## config.mk

```make
export PLATFORM = asap7
export DESIGN_NAME = ex_muldiv
export DESIGN_NICKNAME = d
export VERILOG_FILES = /design/src/rtl/ex_muldiv.sv
export SDC_FILE = /design/constraint.sdc
export NUM_CORES = 1
export LEC_CHECK = 0
export ABC_AREA = 1
export BUFFER_PORTS_ARGS = -buffer_cell BUFx2_ASAP7_75t_R
export CORE_MARGIN = 1.5
export CORE_UTILIZATION = 55
export CORNER = WC
export CTS_CLUSTER_SIZE = 14
export DETAILED_ROUTE_END_ITERATION = 12
export PLACE_DENSITY = 0.77
export SETUP_SLACK_MARGIN = 15.0
export SYNTH_ARGS = -nofsm -noshare
export SYNTH_HDL_FRONTEND = slang
export SYNTH_SLANG_ARGS = --single-unit
export TNS_END_PERCENT = 30
```

## constraint.sdc

```tcl
# times in ps, capacitances in fF
create_clock -name clk -period 884 [get_ports clk]
set_input_delay 44.2 -clock clk [delete_from_list [all_inputs] [get_ports clk]]
set_output_delay 44.2 -clock clk [all_outputs]
set_load 2 [all_outputs]
```

## src/rtl/ex_muldiv.sv

```systemverilog
// Iterative RV32M multiply/divide unit for the EX stage (shift-add multiply, restoring divide).
// Optional MULDIV_FAST_MUL_EN: multiplies complete through a single-cycle `*` product.
module ex_muldiv #(
  parameter int WIDTH = 32
) (
  input  logic             clk,
  input  logic             rstn,
  input  logic             flush,
  input  logic             start,
  input  logic [2:0]       funct3,
  input  logic [WIDTH-1:0] src_a,
  input  logic [WIDTH-1:0] src_b,
  output logic             busy,
  output logic             done,
  output logic [WIDTH-1:0] result
);
  localparam logic [1:0] S_IDLE = 2'd0;
  localparam logic [1:0] S_RUN  = 2'd1;
  localparam logic [1:0] S_DONE = 2'd2;
  localparam int CW = $clog2(WIDTH);

  logic [1:0]       r_state;
  logic [CW-1:0]    r_cnt;
  logic [2:0]       r_op;
  logic             r_neg;
  logic [WIDTH-1:0] r_hi, r_lo, r_b;
  logic [WIDTH-1:0] r_result;
  logic             r_done;

  logic             w_is_div, w_a_sgn, w_b_sgn, w_sa, w_sb, w_neg;
  logic             w_dz, w_ovf;
  logic [WIDTH-1:0] w_mag_a, w_mag_b, w_spec_res;
  logic [WIDTH:0]   w_madd, w_shift, w_diff;
  logic [WIDTH-1:0] w_hi_nx, w_lo_nx, w_fin;
  logic [2*WIDTH-1:0] w_prod, w_prod_s;

  function automatic logic [WIDTH-1:0] f_mul_sel(input logic [2:0] op, input logic [2*WIDTH-1:0] p);
    f_mul_sel = (op[1:0] == 2'b00) ? p[WIDTH-1:0] : p[2*WIDTH-1:WIDTH];
  endfunction

  // Operand decode: which sources are signed, magnitudes and the final negate flag
  assign w_is_div = funct3[2];
  assign w_a_sgn  = (funct3 == 3'b001) | (funct3 == 3'b010) | (funct3[2] & ~funct3[0]);
  assign w_b_sgn  = (funct3 == 3'b001) | (funct3[2] & ~funct3[0]);
  assign w_sa     = w_a_sgn & src_a[WIDTH-1];
  assign w_sb     = w_b_sgn & src_b[WIDTH-1];
  assign w_mag_a  = w_sa ? -src_a : src_a;
  assign w_mag_b  = w_sb ? -src_b : src_b;
  assign w_neg    = (w_is_div & funct3[1]) ? w_sa : (w_sa ^ w_sb);

  assign w_dz  = w_is_div & (src_b == '0);
  assign w_ovf = w_is_div & ~funct3[0] & (src_a == {1'b1, {(WIDTH-1){1'b0}}}) & (src_b == '1);
  assign w_spec_res = w_dz ? (funct3[1] ? src_a : '1) : (funct3[1] ? '0 : src_a);

  // One iteration: r_hi is partial product / remainder, r_lo is multiplier / dividend->quotient
  assign w_madd  = {1'b0, r_hi} + {1'b0, r_b & {WIDTH{r_lo[0]}}};
  assign w_shift = {r_hi, r_lo[WIDTH-1]};
  assign w_diff  = w_shift - {1'b0, r_b};

  always_comb begin
    w_hi_nx = '0;
    w_lo_nx = '0;
    if (r_op[2]) begin
      w_hi_nx = w_diff[WIDTH] ? w_shift[WIDTH-1:0] : w_diff[WIDTH-1:0];
      w_lo_nx = {r_lo[WIDTH-2:0], ~w_diff[WIDTH]};
    end else begin
      w_hi_nx = w_madd[WIDTH:1];
      w_lo_nx = {w_madd[0], r_lo[WIDTH-1:1]};
    end
  end

  assign w_prod   = {w_hi_nx, w_lo_nx};
  assign w_prod_s = r_neg ? -w_prod : w_prod;

  always_comb begin
    w_fin = '0;
    case (r_op[2:1])
      2'b10:   w_fin = r_neg ? -w_lo_nx : w_lo_nx;
      2'b11:   w_fin = r_neg ? -w_hi_nx : w_hi_nx;
      default: w_fin = f_mul_sel(r_op, w_prod_s);
    endcase
  end

`ifdef MULDIV_FAST_MUL_EN
  logic [2*WIDTH-1:0] w_fprod, w_fprod_s;
  assign w_fprod   = {{WIDTH{1'b0}}, w_mag_a} * {{WIDTH{1'b0}}, w_mag_b};
  assign w_fprod_s = w_neg ? -w_fprod : w_fprod;
`endif

  always_ff @(posedge clk or negedge rstn) begin
    if (!rstn) begin
      r_state  <= S_IDLE;
      r_cnt    <= '0;
      r_op     <= '0;
      r_neg    <= 1'b0;
      r_hi     <= '0;
      r_lo     <= '0;
      r_b      <= '0;
      r_result <= '0;
      r_done   <= 1'b0;
    end else begin
      r_done <= 1'b0;
      if (flush) begin
        r_state <= S_IDLE;
      end else begin
        case (r_state)
          S_IDLE: if (start) begin
            r_op  <= funct3;
            r_neg <= w_neg;
            r_cnt <= '0;
            r_hi  <= '0;
            r_lo  <= w_mag_a;
            r_b   <= w_mag_b;
            if (w_dz | w_ovf) begin
              r_result <= w_spec_res;
              r_done   <= 1'b1;
              r_state  <= S_DONE;
            end
`ifdef MULDIV_FAST_MUL_EN
            else if (!w_is_div) begin
              r_result <= f_mul_sel(funct3, w_fprod_s);
              r_done   <= 1'b1;
              r_state  <= S_DONE;
            end
`endif
            else begin
              r_state <= S_RUN;
            end
          end
          S_RUN: begin
            r_hi  <= w_hi_nx;
            r_lo  <= w_lo_nx;
            r_cnt <= r_cnt + CW'(1);
            if (r_cnt == CW'(WIDTH-1)) begin
              r_result <= w_fin;
              r_done   <= 1'b1;
              r_state  <= S_DONE;
            end
          end
          // start seen here is still the retiring instruction
          default: r_state <= S_IDLE;
        endcase
      end
    end
  end

  assign busy   = ((r_state == S_IDLE) & start & ~flush) | (r_state == S_RUN);
  assign done   = r_done;
  assign result = r_result;
endmodule

```

### Word level (Yosys, flattened, before mapping)

Cells that the tools add are included.

* $add $sub $neg: 8
* multipliers: 0
* div/mod/pow operators: 0
* order comparisons: 0
* equal/unequal tests: 13
* shift-type cells: 0
* muxes and demuxes: 34
* bitwise gates (word level): 19
* reduce and logical (&&, ||, !) cells: 8

Operator list (number)
* 32-bit 2-to-1 mux: 16
* 32-bit one-hot mux with 2 select lines: 4
* 32-bit negator: 4
* 32-bit equality test, second input constant: 2
* 64-bit 2-to-1 mux: 1
* 64-bit negator: 1
* 32-bit by 32-bit adder with 33-bit output: 1
* 33-bit by 32-bit subtractor with 33-bit output: 1
* 32-bit AND: 1
* 32-bit zero test: 1
* 5-bit one-hot mux with 2 select lines: 1
* 1-bit AND: 9
* 2-bit 2-to-1 mux: 4
* 2-bit inequality test, second input constant: 3
* 3-bit inequality test, second input constant: 2
* 3-bit AND reduction: 2
* 5-bit by 1-bit adder with 5-bit output, second input constant: 1
* 5-bit equality test, second input constant: 1
* 1-bit 2-to-1 mux: 5
* 5-bit 2-to-1 mux: 1
* 1-bit bitwise OR: 5
* 5-bit AND reduction: 1
* 2-bit equality test, second input constant: 2
* 2-bit zero test: 2
* 9 further kinds: 11

* flip-flop bits (word level): 140
* latch bits: 0
* RAM bits: 0
* bits in read-only memories: 0
* memories: 0

### Longest topological paths before layout

Gate-level depths: netlist of run 1.

* depth after elaboration: 9
* mapped depth: 26
* gate-level depth less buffers: 25

### Worst setup path before layout of run 1

No wires, ideal clock.

* kind: register -> register
* start point: register r_lo[31]
* end point: register r_result[13] (netlist: result[13])
* arrival time: 834.9 ps
* setup slack: 9.5 ps
* cell stages (with the launch flop): 24
* path buffers: 2
* period minus slack after synthesis: 874.5 ps
* cells stage by stage: DFFASRHQNx1 > NAND2x1 > INVx1 > FAx1 > OAI21x1 > AOI21x1 > NAND2x1 > AOI21x1 > OAI21x1 > NAND3x2 > NAND2x2 > BUFx6f > BUFx6f > AOI21x1 > AOI21x1 > NAND2x1 > NOR2x1 > AND2x2 > NAND2x1 > NAND2x1 > XOR2x2 > OAI21x1 > NOR2x1 > OAI22x1

* cells in the longest elaborated chain, start to end: 9
* elaborated cells between the ends (all ways): 15

Ends and longest elaborated chain
* from (decl): line 26 `logic [WIDTH-1:0] r_hi, r_lo, r_b;`
* from (signal assigned): line 112 `r_lo <= w_mag_a;`
* from (signal assigned): line 132 `r_lo <= w_lo_nx;`
* 33-bit by 32-bit subtractor with 33-bit output: line 58 `assign w_diff = w_shift - {1'b0, r_b};`
* 32-bit 2-to-1 mux or 1-bit NOT (tied branches): line 64, 65
* 32-bit 2-to-1 mux: line 63 `if (r_op[2]) begin`
* 64-bit negator: line 73 `assign w_prod_s = r_neg ? -w_prod : w_prod;`
* 64-bit 2-to-1 mux: line 73
* 32-bit 2-to-1 mux: line 38 `f_mul_sel = (op[1:0] == 2'b00) ? p[WIDTH-1:0] : p[2*WIDTH-1:WIDTH];`
* 32-bit one-hot mux with 2 select lines *: line 77 `case (r_op[2:1])`
* 32-bit 2-to-1 mux *: line 134 `if (r_cnt == CW'(WIDTH-1)) begin`
* 32-bit one-hot mux with 2 select lines *: line 106 `case (r_state)`
* to (signal assigned): line 115 `r_result <= w_spec_res;`
* to (signal assigned): line 135 `r_result <= w_fin;`
* to (decl): line 27 `logic [WIDTH-1:0] r_result;`

Mark *: on every way between the ends. The rest lies on a longest branch, timed or not. The select of a mux whose other input is x is not followed.
A chain may end at the register's enable or synchronous reset.

### Final worst setup path of run 1

* start point: register r_b[7]
* end point: register r_result[13] (netlist: result[13])

* cells in the longest elaborated chain, start to end: 9
* elaborated cells between the ends (all ways): 17

Ends and longest elaborated chain
* from (decl): line 26
* from (signal assigned): line 113 `r_b <= w_mag_b;`
* 33-bit by 32-bit subtractor with 33-bit output or 32-bit AND (tied branches): line 58, 56
* 32-bit 2-to-1 mux, or another cell as far along: line 64 `w_hi_nx = w_diff[WIDTH] ? w_shift[WIDTH-1:0] : w_diff[WIDTH-1:0];`
* 32-bit 2-to-1 mux: line 63
* 64-bit negator: line 73
* 64-bit 2-to-1 mux: line 73
* 32-bit 2-to-1 mux: line 38
* 32-bit one-hot mux with 2 select lines *: line 77
* 32-bit 2-to-1 mux *: line 134
* 32-bit one-hot mux with 2 select lines *: line 106

Marks and branches as above.

==> flow_results.org, run 1 <==
** Logic synthesis
- Dominant register cell in the synthesized netlist :: DFFASRHQNx1
- The number of different library cells used by synthesis comes to between 40 and 50.
- Yosys warns :: 1
- Register area share after synthesis :: around 17%
- Yosys reg bits :: 140
- Number of cells produced by synthesis :: between 2000 and 3000
- Fraction of registers with async set or reset after synthesis :: between 90% and 100%
- A synthesized cell averages 0.109 µm².
- Post-Synthesis Cell Area :: ~310 µm²

** Setup path
- Among cell families on the critical path, the largest total delay comes from simple AND/OR/NAND/NOR gates.
- Among all stages on the critical path, the largest delay is contributed by DFFASRHQNx1.
- In this run the worst path has a maximum fanout of 6.
- The critical path goes through XOR2x2 > NOR2x1 > AOI21x1 > AOI21x1 > OAI21x1 > NAND3x1 > NAND2x2 > BUFx6f > OAI21x1 > OAI21x1 > NOR2x1 > AND2x2 > AND2x2 > NAND2x1 > OAI21x1 > NAND2x1 > AND3x1 > NOR2x1 > OAI22x1.
- Kind of launch point of the worst setup path :: flop
- CP endpoint kind :: flop
- Crit path DAT :: 991 ps
- Among the stages of the critical path, the cell type that occurs most often is OAI21x1.
- At the worst endpoint, the required time is 961 ps.
- Delay of the slowest critical-path stage :: between 100 and 150 ps
- Buffers and inverters on the worst path :: 1
- Critical path class :: reg2reg
- The worst register-to-register path has a setup slack of -30 ps.

** Routing
- ANT nets after route :: 0
- Routed length on M2 :: around 3 mm
- Routed length on M3 :: 4.25 mm
- Drt initial violations :: around 570
- Overall via count from detail_route :: roughly 28000
- Total wire length after detailed routing :: approximately 9.4 mm
- After detailed routing, the number of vias per cell comes to roughly 7.8.
- M4 routed wirelength :: 1.86 mm
- Routed len/inst :: between 2 and 3 µm
- In the routed design, unresolved DRC markers number 0.
- DRT Pass-1 Iters :: 4

** STA
- Slew Limit Headroom :: between 10% and 20%
- The final-report max-slew violation count was 0.
- Subtracting the final worst setup slack from the clock period gives approximately 900 ps.
- The number of failing hold endpoints at the final stage is 0.
- Derived from the worst setup path, the maximum achievable clock frequency is between 1000 and 1500 MHz.
- Final clock skew :: around 11 ps
- Transition time at the pin with the least slew margin :: between 200 and 300 ps
- In the post-route analysis, the smallest setup slack over all paths is -29.6 ps.
- Dividing the final minimum period by the clock period gives 103%.
- Setup repair after global routing could not meet its margin everywhere.
- Setup tns final :: -361 ps
- Final number of setup-violating endpoints :: 23

** Global routing
- Vias in the first global route :: around 25000
- Entering global routing, the biggest net connects 63 pins.
- The first global-routing pass estimated 13.7 mm of wire.
- Global routing used 15.5% of the available tracks across all layers.
- The total overflow left after global routing is 0.

** Floorplan
- Die Y :: ~27 µm
- Die X :: ~27 µm
- Row count :: 86
- For this design the top-level I/O count stands at about 110.
- Die outline area :: around 710 µm²
- Area of the core :: ~550 µm²
- The initial utilization of the core area, before any placement, comes to 56.0%.

** Power
- IR analysis of the VDD net gives a maximum drop of approximately 3700 µV.
- The design draws 0.00303 W.
- Dividing total power by cell area gives a power density of 8370 nW/µm².
- Summed over all cells, the static leakage comes to 4060 nW.

** Final layout
- Summing all multi-input logic gate instances after layout gives between 200 and 250 µm².
- Filler instances :: around 2700
- Core Util, Final :: between 60% and 70%
- In the final layout, flip-flops and latches occupy approximately 53 µm².
- Final cell count without fillers :: ~3600
- The top cell types in the final layout, fill and taps aside, are 493 x BUFx2, 398 x INVx1, 355 x NOR2x1, 343 x NAND2x1, 257 x AOI21x1.
- Most common cell after layout, fill and taps aside :: BUFx2
- From synthesis to final layout, the design area changed by 18.2%.
- The final layout contains about 3500 nets.
- ANT cells :: 0
- Share of post-route cells with drive strength above 1 :: approximately 31%

** Worst hold path
- The path class of the tightest hold or removal check is in2reg.

** Placement
- Placer congestion estimate :: 0.671
- Summed over all nets, the half-perimeter wirelength after detailed placement is 7.62 mm.
- Worst Setup Slack post-DPL :: -42.2 ps
- Input and output buffers added on the ports amount to around 100.
- Total placed cells including tap cells :: approximately 3500

** Status
- Outcome :: finished, violations left
- Failing checks :: setup timing

** CTS
- CTS tree :: built
- Counting the buffers created by CTS gives 17.
- Clk sink count :: 140
- Longest Clk Path Bufs :: 2
- The root buffer cell chosen for the clock tree is BUFx8.
- At the later pin of the worst-skew pair, clock insertion delay measures roughly 120 ps.
- CTS HTree Levels :: 4
- Reg clk slew, reported paths :: 20 ps

** Job
- Max cap viols :: 0
==> worst register-to-register path: stages, from the launching register on <==
cell and delay [ps]:
DFFASRHQNx1 131, XOR2x2 77, NOR2x1 35, AOI21x1 40, AOI21x1 32, OAI21x1 43
NAND3x1 35, NAND2x2 51, BUFx6f 43, OAI21x1 15, OAI21x1 50, NOR2x1 54
AND2x2 52, AND2x2 37, NAND2x1 21, OAI21x1 34, NAND2x1 35, AND3x1 44
NOR2x1 21, OAI22x1 23
==> metrics by stage <==
stage / hold WS (ps) / area [µm²]
after detailed placement: 82.4 / 342
after global placement: 81.7 / 342
after CTS: 0.132 / 358
after global routing: 0.436 / 362
after floorplan: 16.0 / 312
final: 3.78 / 362
==> synthesized netlist by cell type (2+ instances only) <==
library cell,instances,share of area (%)
NOR2x2,6,0.29
AOI22x1,3,0.14
XOR2x2,107,5.6
AND3x1,81,2.3
NAND3x1,26,1.4
OR2x2,11,0.31
AO221x1,2,0.095
OR4x1,3,0.10
AO22x1,40,1.7
NOR3x1,21,1.1
OA21x2,121,4.0
OR3x1,36,1.0
AO21x2,2,0.067
INVx2,7,0.13
AO21x1,236,6.7
BUFx3,16,0.46
MAJx2,31,1.3
INVx1,412,5.9
BUFx6f,8,0.38
AND2x2,88,2.5
AND4x1,9,0.30
NAND2x2,11,0.52
XNOR2x2,38,2.0
AND2x4,3,0.14
XOR2x1,4,0.23
AOI21x1,257,9.8
BUFx4f,5,0.19
BUFx2,87,2.1
OAI21x1,247,9.4
NOR2x1,360,10
FAx1,2,0.13
OA211x2,4,0.15
AND5x1,10,0.38
OAI22x1,14,0.67
DFFASRHQNx1,140,17
NAND2x1,355,10
AO32x1,2,0.076
AOI211x1,2,0.11
AOI221x1,2,0.13
==> registers in the layout (all words and copies together) (netlist names) <==
register and count:
result 32, r_b 32, r_cnt 5, r_lo 32, r_op 3, r_neg 1, r_hi 32, done 1
r_state 2
==> report_power, final <==
group	internal (W)	total [W]	switching [W]
Clock	0.000119	0.000193	0.0000746
Sequential	0.000230	0.000297	0.0000669
Combinational	0.00106	0.00254	0.00147
==> repair_timing <==
action,in CTS,in global routing
setup endpoints to repair,31,32
pin swaps,88,70
hold buffers,45,0
gates cloned,3,1
hold endpoints to repair,111,0
setup buffers,43,43
==> cells by family after synthesis <==
logic type	Yosys count	share of synthesized area, %
and+or+nand+nor	1022	30.9
AOI/OAI and AO/OA	933	33.2
buffers and inverters	538	9.21
xor gates and xnor gates	150	7.88
DFF	140	17.3
adders and majority gates	33	1.46
other	1	0.0143
==> per-layer routing <==
| metal | track usage [%] | share of wire, % | up-vias |
|---|---|---|---|
| M4 | 7.52 | 20 | 206 |
| M1 | - | - | 10300 |
| M6 | 0 | 0.15 | 4 |
| M5 | 3.76 | 3.2 | 24 |
| M2 | 35.2 | 31 | 15000 |
| M7 | 0 | 0.021 | - |
| M3 | 29.5 | 45 | 2715 |
==> final timing paths <==
| check | from | endpoint | cells after the start |
|---|---|---|---|
| min | src_a[1] | r_lo[1] | 4 |
| max in group asynchronous | rstn | r_b[28] | 6 |
| max reg2reg | r_b[7] | result[13] | 19 |
| max | r_b[7] | result[13] | 19 |
| min in group asynchronous | rstn | r_hi[13] | 5 |
| min reg2reg | r_lo[19] | r_lo[19] | 1 |
==> final cells by class <==
type	count	share of cell area [%]
Clock buffer	22	1.67
Clock inverter	10	0.274
Inverter	420	5.19
Multi-Input combinational cell	2139	62.5
Sequential cell	140	14.7
Tap cell	172	1.38
Tie cell	140	1.69
Timing Repair Buffer	578	12.6
Note: power is estimated with default switching activity, not from simulation.
==> run 2: changes to the inputs <==
RECOVER_POWER = 100   (was unset)
REMOVE_ABC_BUFFERS = 1   (was unset)
SKIP_CTS_REPAIR_TIMING = 1   (was unset)
==> flow_results.org, run 2 (synthesis gave the netlist of run 1 again) <==
** Status
- The run finished, with violations left.
- The final reports fail on slew limit, setup timing.

** Setup path
- Library cell contributing the largest single delay on the critical path :: DFFASRHQNx1
- Cell seen most often among critical-path stages :: OAI21x1
- The worst reg-to-reg setup slack was -38 ps (-8 ps).
- The endpoint identified for the worst register-to-register timing path is result[31].
- The setup path with the least slack is of type reg2reg.
- Worst Path Max Fanout :: 7 (+1)
- Crit path DAT :: 1006 ps (+15 ps)
- Cell chain of the critical path :: BUFx6f > BUFx3 > NOR2x1 > XOR2x2 > NAND2x1 > INVx1 > AND2x2 > OAI21x1 > NAND2x2 > AOI21x1 > AOI21x1 > NAND2x2 > OAI21x1 > NAND2x1 > NOR2x1 > NAND2x1 > OAI21x1 > NAND2x1 > OAI21x1 > OAI21x1 > AOI21x1 > OAI21x1
- Delay of the slowest critical-path stage :: 113 ps (-18 ps)
- The cell count of the worst reg-to-reg path came to 22 (+3).
- CP required :: 968 ps (+7 ps)
- The worst setup path is captured at a flop.
- The most critical setup path has its startpoint at r_lo[0].
- The startpoint identified for the worst register-to-register timing path is r_lo[0].
- Kind of launch point of the worst setup path :: flop

** STA
- The worst hold margin was 3.55 ps (-0.237 ps).
- Slew Limit Headroom :: -41.1% (-60 points)
- Setup tns final :: -493 ps (-132 ps)
- The count of endpoints failing setup in the final report is 23 (unchanged).
- Maximum clock frequency :: 1090 MHz (-0.86%)
- Hold violation total from the final report :: 0 (unchanged)
- Transition time at the pin with the least slew margin :: 452 ps (+191 ps)
- Setup repair after global routing missed its margin :: yes
- The worst clock skew is 13.2 ps (+2.16 ps).
- The clock period minus worst slack is 922 ps (+7.97 ps).
- Final Slew Violations :: 147 (+147)
- The final critical-path setup slack is -37.6 ps (-7.97 ps).
- The share of the clock period used by the worst path came to 104% (+0.90 points).

** CTS
- Reg clk slew, reported paths :: 21 ps (about the same)
- Clock Latency Late Sink :: 124 ps (+5 ps)
- Clk sink count :: 140 (unchanged)
- Clock root cell :: BUFx8
- The maximum clock path buffer count came to 2 (unchanged).
- The number of H-tree levels came to 4 (unchanged).
- The clock buffer count from CTS is 17 (unchanged).
- TritonCTS built the clock tree.

** Routing
- Routed length on M3 :: 4.63 mm (+8.8%)
- The detail-routed net length per standard cell was 2.57 µm (-0.55%).
- The total number of vias was 28200 (-0.28%).
- The remaining routing DRC violations is 0 (unchanged).
- DRT Pass-1 Iters :: 4 (unchanged)
- The average vias per placed instance came to 7.84 (+0.55%).
- The number of routed nets with antenna violations was 0 (unchanged).
- Routed length on M2 :: 2.80 mm (-4.2%)
- The total wirelength of the detailed-routed design is 9.23 mm (-1.4%).
- M4 routed wirelength :: 1.38 mm (-26%)
- The count of routing violations after the opening detailed-route iteration was 451 (-21%).

** Worst hold path
- Worst min path class :: in2reg
- The cell depth of the worst min-delay path was 3 (-1).
- End of the worst hold path :: r_b[25]
- Startpoint of the worst hold path :: src_b[25]

** Floorplan
- The number of top-level pins came to 105 (unchanged).
- Initial standard-cell utilization of the core :: 56.0% (unchanged)
- Die Y :: 26.6 µm (unchanged)
- The number of cell rows was 86 (unchanged).
- Area of the core :: 547 µm² (unchanged)
- Die X :: 26.6 µm (unchanged)
- Die outline area :: 708 µm² (unchanged)

** Power
- The maximum vdd ir drop is 3710 µV (-0.55%).
- The total power per unit cell area came to 8270 nW/µm² (-1.2%).
- The post-route total power is 0.00298 W (-1.5%).
- Leakage power figure :: 4060 nW (+0.14%)

** Placement
- Placer congestion estimate :: 0.687 (+2.5%)
- HPWL reported at the end of detailed placement :: 7.45 mm (-2.3%)
- Count of input and output buffers :: 104 (unchanged)
- The post-place setup slack came to -35.8 ps (+6.33 ps).

** Final layout
- In the layout the commonest cells are 465 x BUFx2, 397 x INVx1, 350 x NOR2x1, 337 x NAND2x1, 257 x AOI21x1.
- Most common cell after layout, fill and taps aside :: BUFx2
- Filler instances :: 2752 (+0.15%)
- From synthesis to final layout, the design area changed by 17.9%.
- Share of post-route cells with drive strength above 1 :: 31.1% (-0.16 points)
- The total inserted antenna cells came to 0 (unchanged).
- Footprint of the multi-input gates :: 227 µm² (+0.37%)
- Flip-flop and latch area :: 53.1 µm² (unchanged)
- The final layout net count is 3480 (-0.83%).

** Global routing
- The pin count of the biggest net entering global routing is 85 (+35%).
- The total track usage came to 15.1% (-0.42 points).
- The total global routing overflow came to 0 (unchanged).
- Global-route wire length before repair :: 13.4 mm (-2.1%)
- The via count of the first global-routing pass was 24300 (-2.1%).

** Job
- Max cap viols :: 0 (unchanged)
[run 2: cell types whose count changed in the layout (fill, tap and decap cells not counted), sizes merged]
| cell | change |
|---|---|
| BUF | -31 |
| INV | +1 |
[run 2: worst max-delay path by stage]
stage / endpoint / cells past startpoint
6_report: result[31] / 22
5_1_grt: result[29] / 26
4_1_cts: result[29] / 26
3_5_place_dp: result[29] / 26
3_3_place_gp: result[29] / 23
2_1_floorplan: result[4] / 13
[run 2: critical path, delay by kind of cell (launching register included)]
kind / cells / cell delay (ps)
xor gates and xnor gates: 1 / 59
AOI/OAI and AO/OA: 9 / 254
buffers and inverters: 3 / 120
DFF: 1 / 113
and+or+nand+nor: 9 / 328
[run 2: where the power goes]
group	leakage, nW	switching (W)	internal, W
clock network	146	0.0000773	0.000118
logic	3610	0.00145	0.00104
registers	305	0.0000647	0.000230
total	4060	0.00159	0.00139
[run 2: final cells by class]
cell class,instances,area share [%]
Multi-Input combinational cell,2139,63.0
Sequential cell,140,14.7
Tap cell,172,1.39
Inverter,420,5.21
Clock inverter,11,0.283
Timing Repair Buffer,549,12.1
Tie cell,140,1.70
Clock buffer,20,1.64
[run 2: through the flow]
step / instances / area, µm² / utilization (%)
2_1_floorplan: 2838 / 303 / -
3_3_place_gp: 3422 / 340 / 62.2
3_5_place_dp: 3422 / 340 / 62.2
4_1_cts: 3453 / 347 / 63.4
5_1_grt: 3591 / 361 / 66.0
6_report: 3591 / 361 / 66.0
[run 2: per-layer routing]
metal	part of all wire (%)	vias up	global-route usage, %
M1	-	10200	-
M2	30	15100	33.3
M3	50	2566	31.5
M4	15	313	3.99
M5	4.3	10	4.50
M6	0.065	4	0
M7	0.098	-	0
==> run 3: changes to the inputs <==
CORE_MARGIN = unset   (was 1.5)
==> flow_results.org, run 3 (synthesis gave the netlist of run 1 again) <==
** Setup path
- Cell seen most often among critical-path stages :: OAI21x1
- Logic depth of the worst register-to-register path :: 26 (+18%)
- Setup crit start :: r_b[0]
- In this run the critical register-to-register path is launched from r_b[0].
- Worst Path Max Fanout :: 8 (+1)
- Delay of the slowest critical-path stage :: 87 ps (-27 ps)
- The arrival time of data at the critical path endpoint came to 1022 ps (+16 ps).
- Library cell contributing the largest single delay on the critical path :: DFFASRHQNx1
- The worst setup path is launched from a flop.
- CP endpoint kind :: flop
- CP required :: 990 ps (+22 ps)
- The critical path in this run is classified as reg2reg.

** Routing
- The total number of vias is 27600 (-2.0%).
- The number of iterations in the first detailed-routing pass came to 4 (unchanged).
- The detail-routed net length per standard cell came to 2.53 µm (-1.6%).
- After detailed routing, no signal wire sits above M6.
- Routed length on M3 :: 4.63 mm (about the same)
- The wire length on M4 was 1.18 mm (-14%).
- The count of routing violations after the opening detailed-route iteration was 446 (-1.1%).
- Routed length on M2 :: 2.74 mm (-2.4%)
- The remaining routing DRC violations is 0 (unchanged).
- The total wirelength of the detailed-routed design is 9.03 mm (-2.1%).
- ANT nets after route :: 0 (unchanged)
- The average vias per placed instance came to 7.73 (-1.5%).

** STA
- Final Slew Violations :: 190 (+29%)
- The achievable clock frequency came to 1090 MHz (+0.67%).
- The worst clock skew was 14.1 ps (+0.879 ps).
- Time the final worst path needs with I/O delays and setup :: 915 ps (-6.13 ps)
- Slew Limit Headroom :: -49.1% (-7.9 points)
- Final-layout worst hold slack :: -0.107 ps (-3.65 ps)
- Final worst-path cycle share :: 104% (-0.69 points)
- Setup repair after global routing could not meet its margin everywhere.
- The final critical-path setup slack was -31.5 ps (+6.13 ps).
- Transition time at the pin with the least slew margin :: 477 ps (+25.4 ps)
- The number of failing hold endpoints at the final stage is 1 (+1).
- The count of endpoints failing setup in the final report was 22 (-4.3%).

** Floorplan
- The height of the die is 25.6 µm (-3.8%).
- The number of top-level pins is 105 (unchanged).
- The number of cell rows was 87 (+1.2%).
- The area of the die was 655 µm² (-7.4%).
- Area of the core :: 553 µm² (+1.2%)
- Initial standard-cell utilization of the core :: 55.4% (-0.64 points)
- Die X :: 25.6 µm (-3.8%)

** Final layout
- ANT cells :: 0 (unchanged)
- The combined flip-flop and latch cell area was 53.1 µm² (unchanged).
- The final layout net count is 3458 (-0.63%).
- The share of layout cells above drive strength 1 came to 29.8% (-1.3 points).
- Most common cell after layout, fill and taps aside :: BUFx2
- Footprint of the multi-input gates :: 226 µm² (-0.69%)
- From synthesis to final layout, the design area changed by 16.9%.
- The final standard cell area without fillers is 358 µm² (-0.81%).
- The library cells used most frequently in the layout, excluding fill and tap cells, are 458 x BUFx2, 405 x INVx1, 357 x NOR2x1, 348 x NAND2x1, 257 x AOI21x1.
- Filler instances :: 2863 (+4.0%)
- Core Util, Final :: 64.8% (-1.3 points)

** Power
- VDD IR max :: 3460 µV (-6.9%)
- Leakage power figure :: 3970 nW (-2.4%)
- Total power density per cell area :: 8140 nW/µm² (-1.5%)

** Global routing
- Total Routing Usage GR :: 16.4% (+1.3 points)
- Global-route wire length before repair :: 13.3 mm (-1.1%)
- The total global routing overflow was 0 (unchanged).
- The pin count of the biggest net entering global routing came to 66 (-22%).
- The via count of the first global-routing pass was 24800 (+2.1%).

** CTS
- Clock Latency Late Sink :: 124 ps (about the same)
- CTS HTree Levels :: 4 (unchanged)
- Clock buffer count from CTS :: 17 (unchanged)
- Clock root cell :: BUFx8
- Clk sink count :: 140 (unchanged)
- Reg clk slew, reported paths :: 22 ps (+2 ps)
- TritonCTS built the clock tree.
- Longest Clk Path Bufs :: 2 (unchanged)

** Worst hold path
- In this run the most critical hold path is launched from src_a[2].
- Worst min path class :: in2reg
- The cell depth of the worst min-delay path came to 5 (+2).

** Placement
- Count of input and output buffers :: 104 (unchanged)
- The HPWL reported at the end of detailed placement came to 7.33 mm (-1.5%).
- The standard cell area after detailed placement was 343 µm² (+0.82%).
- The weighted congestion at the end of routability-driven global placement is 0.644 (-6.3%).

** Job
- Max cap viols :: 0 (unchanged)

** Status
- Failing checks :: hold timing, slew limit, setup timing
- Outcome :: finished, violations left
[run 3: cell count changes in the layout (fill, tap and decap cells not counted), moves of 8 or more]
cell,before,now
BUFx6f,22,10
NAND2x1,337,348
NAND2x2,30,19
INVx1,397,405
[run 3: where the power goes]
part           switching (W)  internal (W)  leakage [nW]
Clock              0.0000833      0.000118           151
Sequential         0.0000626      0.000230           305
Combinational        0.00141       0.00101          3510
Total                0.00155       0.00136          3970
[run 3: final timing paths]
check	slack, ps	endpoint
hold reg to reg	84	r_lo[19]
setup / recovery	-31	result[16]
setup reg to reg	-31	result[16]
max in group asynchronous	646	r_hi[15]
hold / removal	-0.1	r_lo[2]
min in group asynchronous	49	result[31]
[run 3: final cells by class]
cell class | count | share of cell area, %
inverters | 420 | 5.21
flip-flops and latches | 140 | 14.8
repair buffers | 527 | 11.5
clock buffers | 19 | 1.60
multi-input cells | 2139 | 63.0
tie cells | 140 | 1.71
clock inverters | 13 | 0.708
well taps | 174 | 1.42
[run 3: layer usage]
| layer | up-vias | track usage [%] |
|---|---|---|
| M6 | 0 | 0 |
| M4 | 300 | 3.84 |
| M2 | 14800 | 34.7 |
| M3 | 2280 | 35.2 |
| M7 | - | 0 |
| M5 | 6 | 5.73 |
| M1 | 10200 | - |
[run 3: per-stage QoR]
step	total power, W	setup slack (ps)	setup TNS [ps]	instances
after floorplan	0.00216	-1279	-71747	2838
after global placement	0.00256	-0.0939	-0.0939	3464
after detailed placement	0.00258	-5.24	-17.0	3464
after CTS	0.00279	-15.5	-129	3496
after global routing	0.00300	-47.4	-876	3572
final	0.00292	-31.5	-369	3572
[run 3: critical path: cells and delay by family, from the launching register on]
family / cells / cell delay (ps)
compound gates: 11 / 303
fa+ha+maj: 1 / 56
buf+inv: 6 / 189
flops: 1 / 87
simple gates: 8 / 256
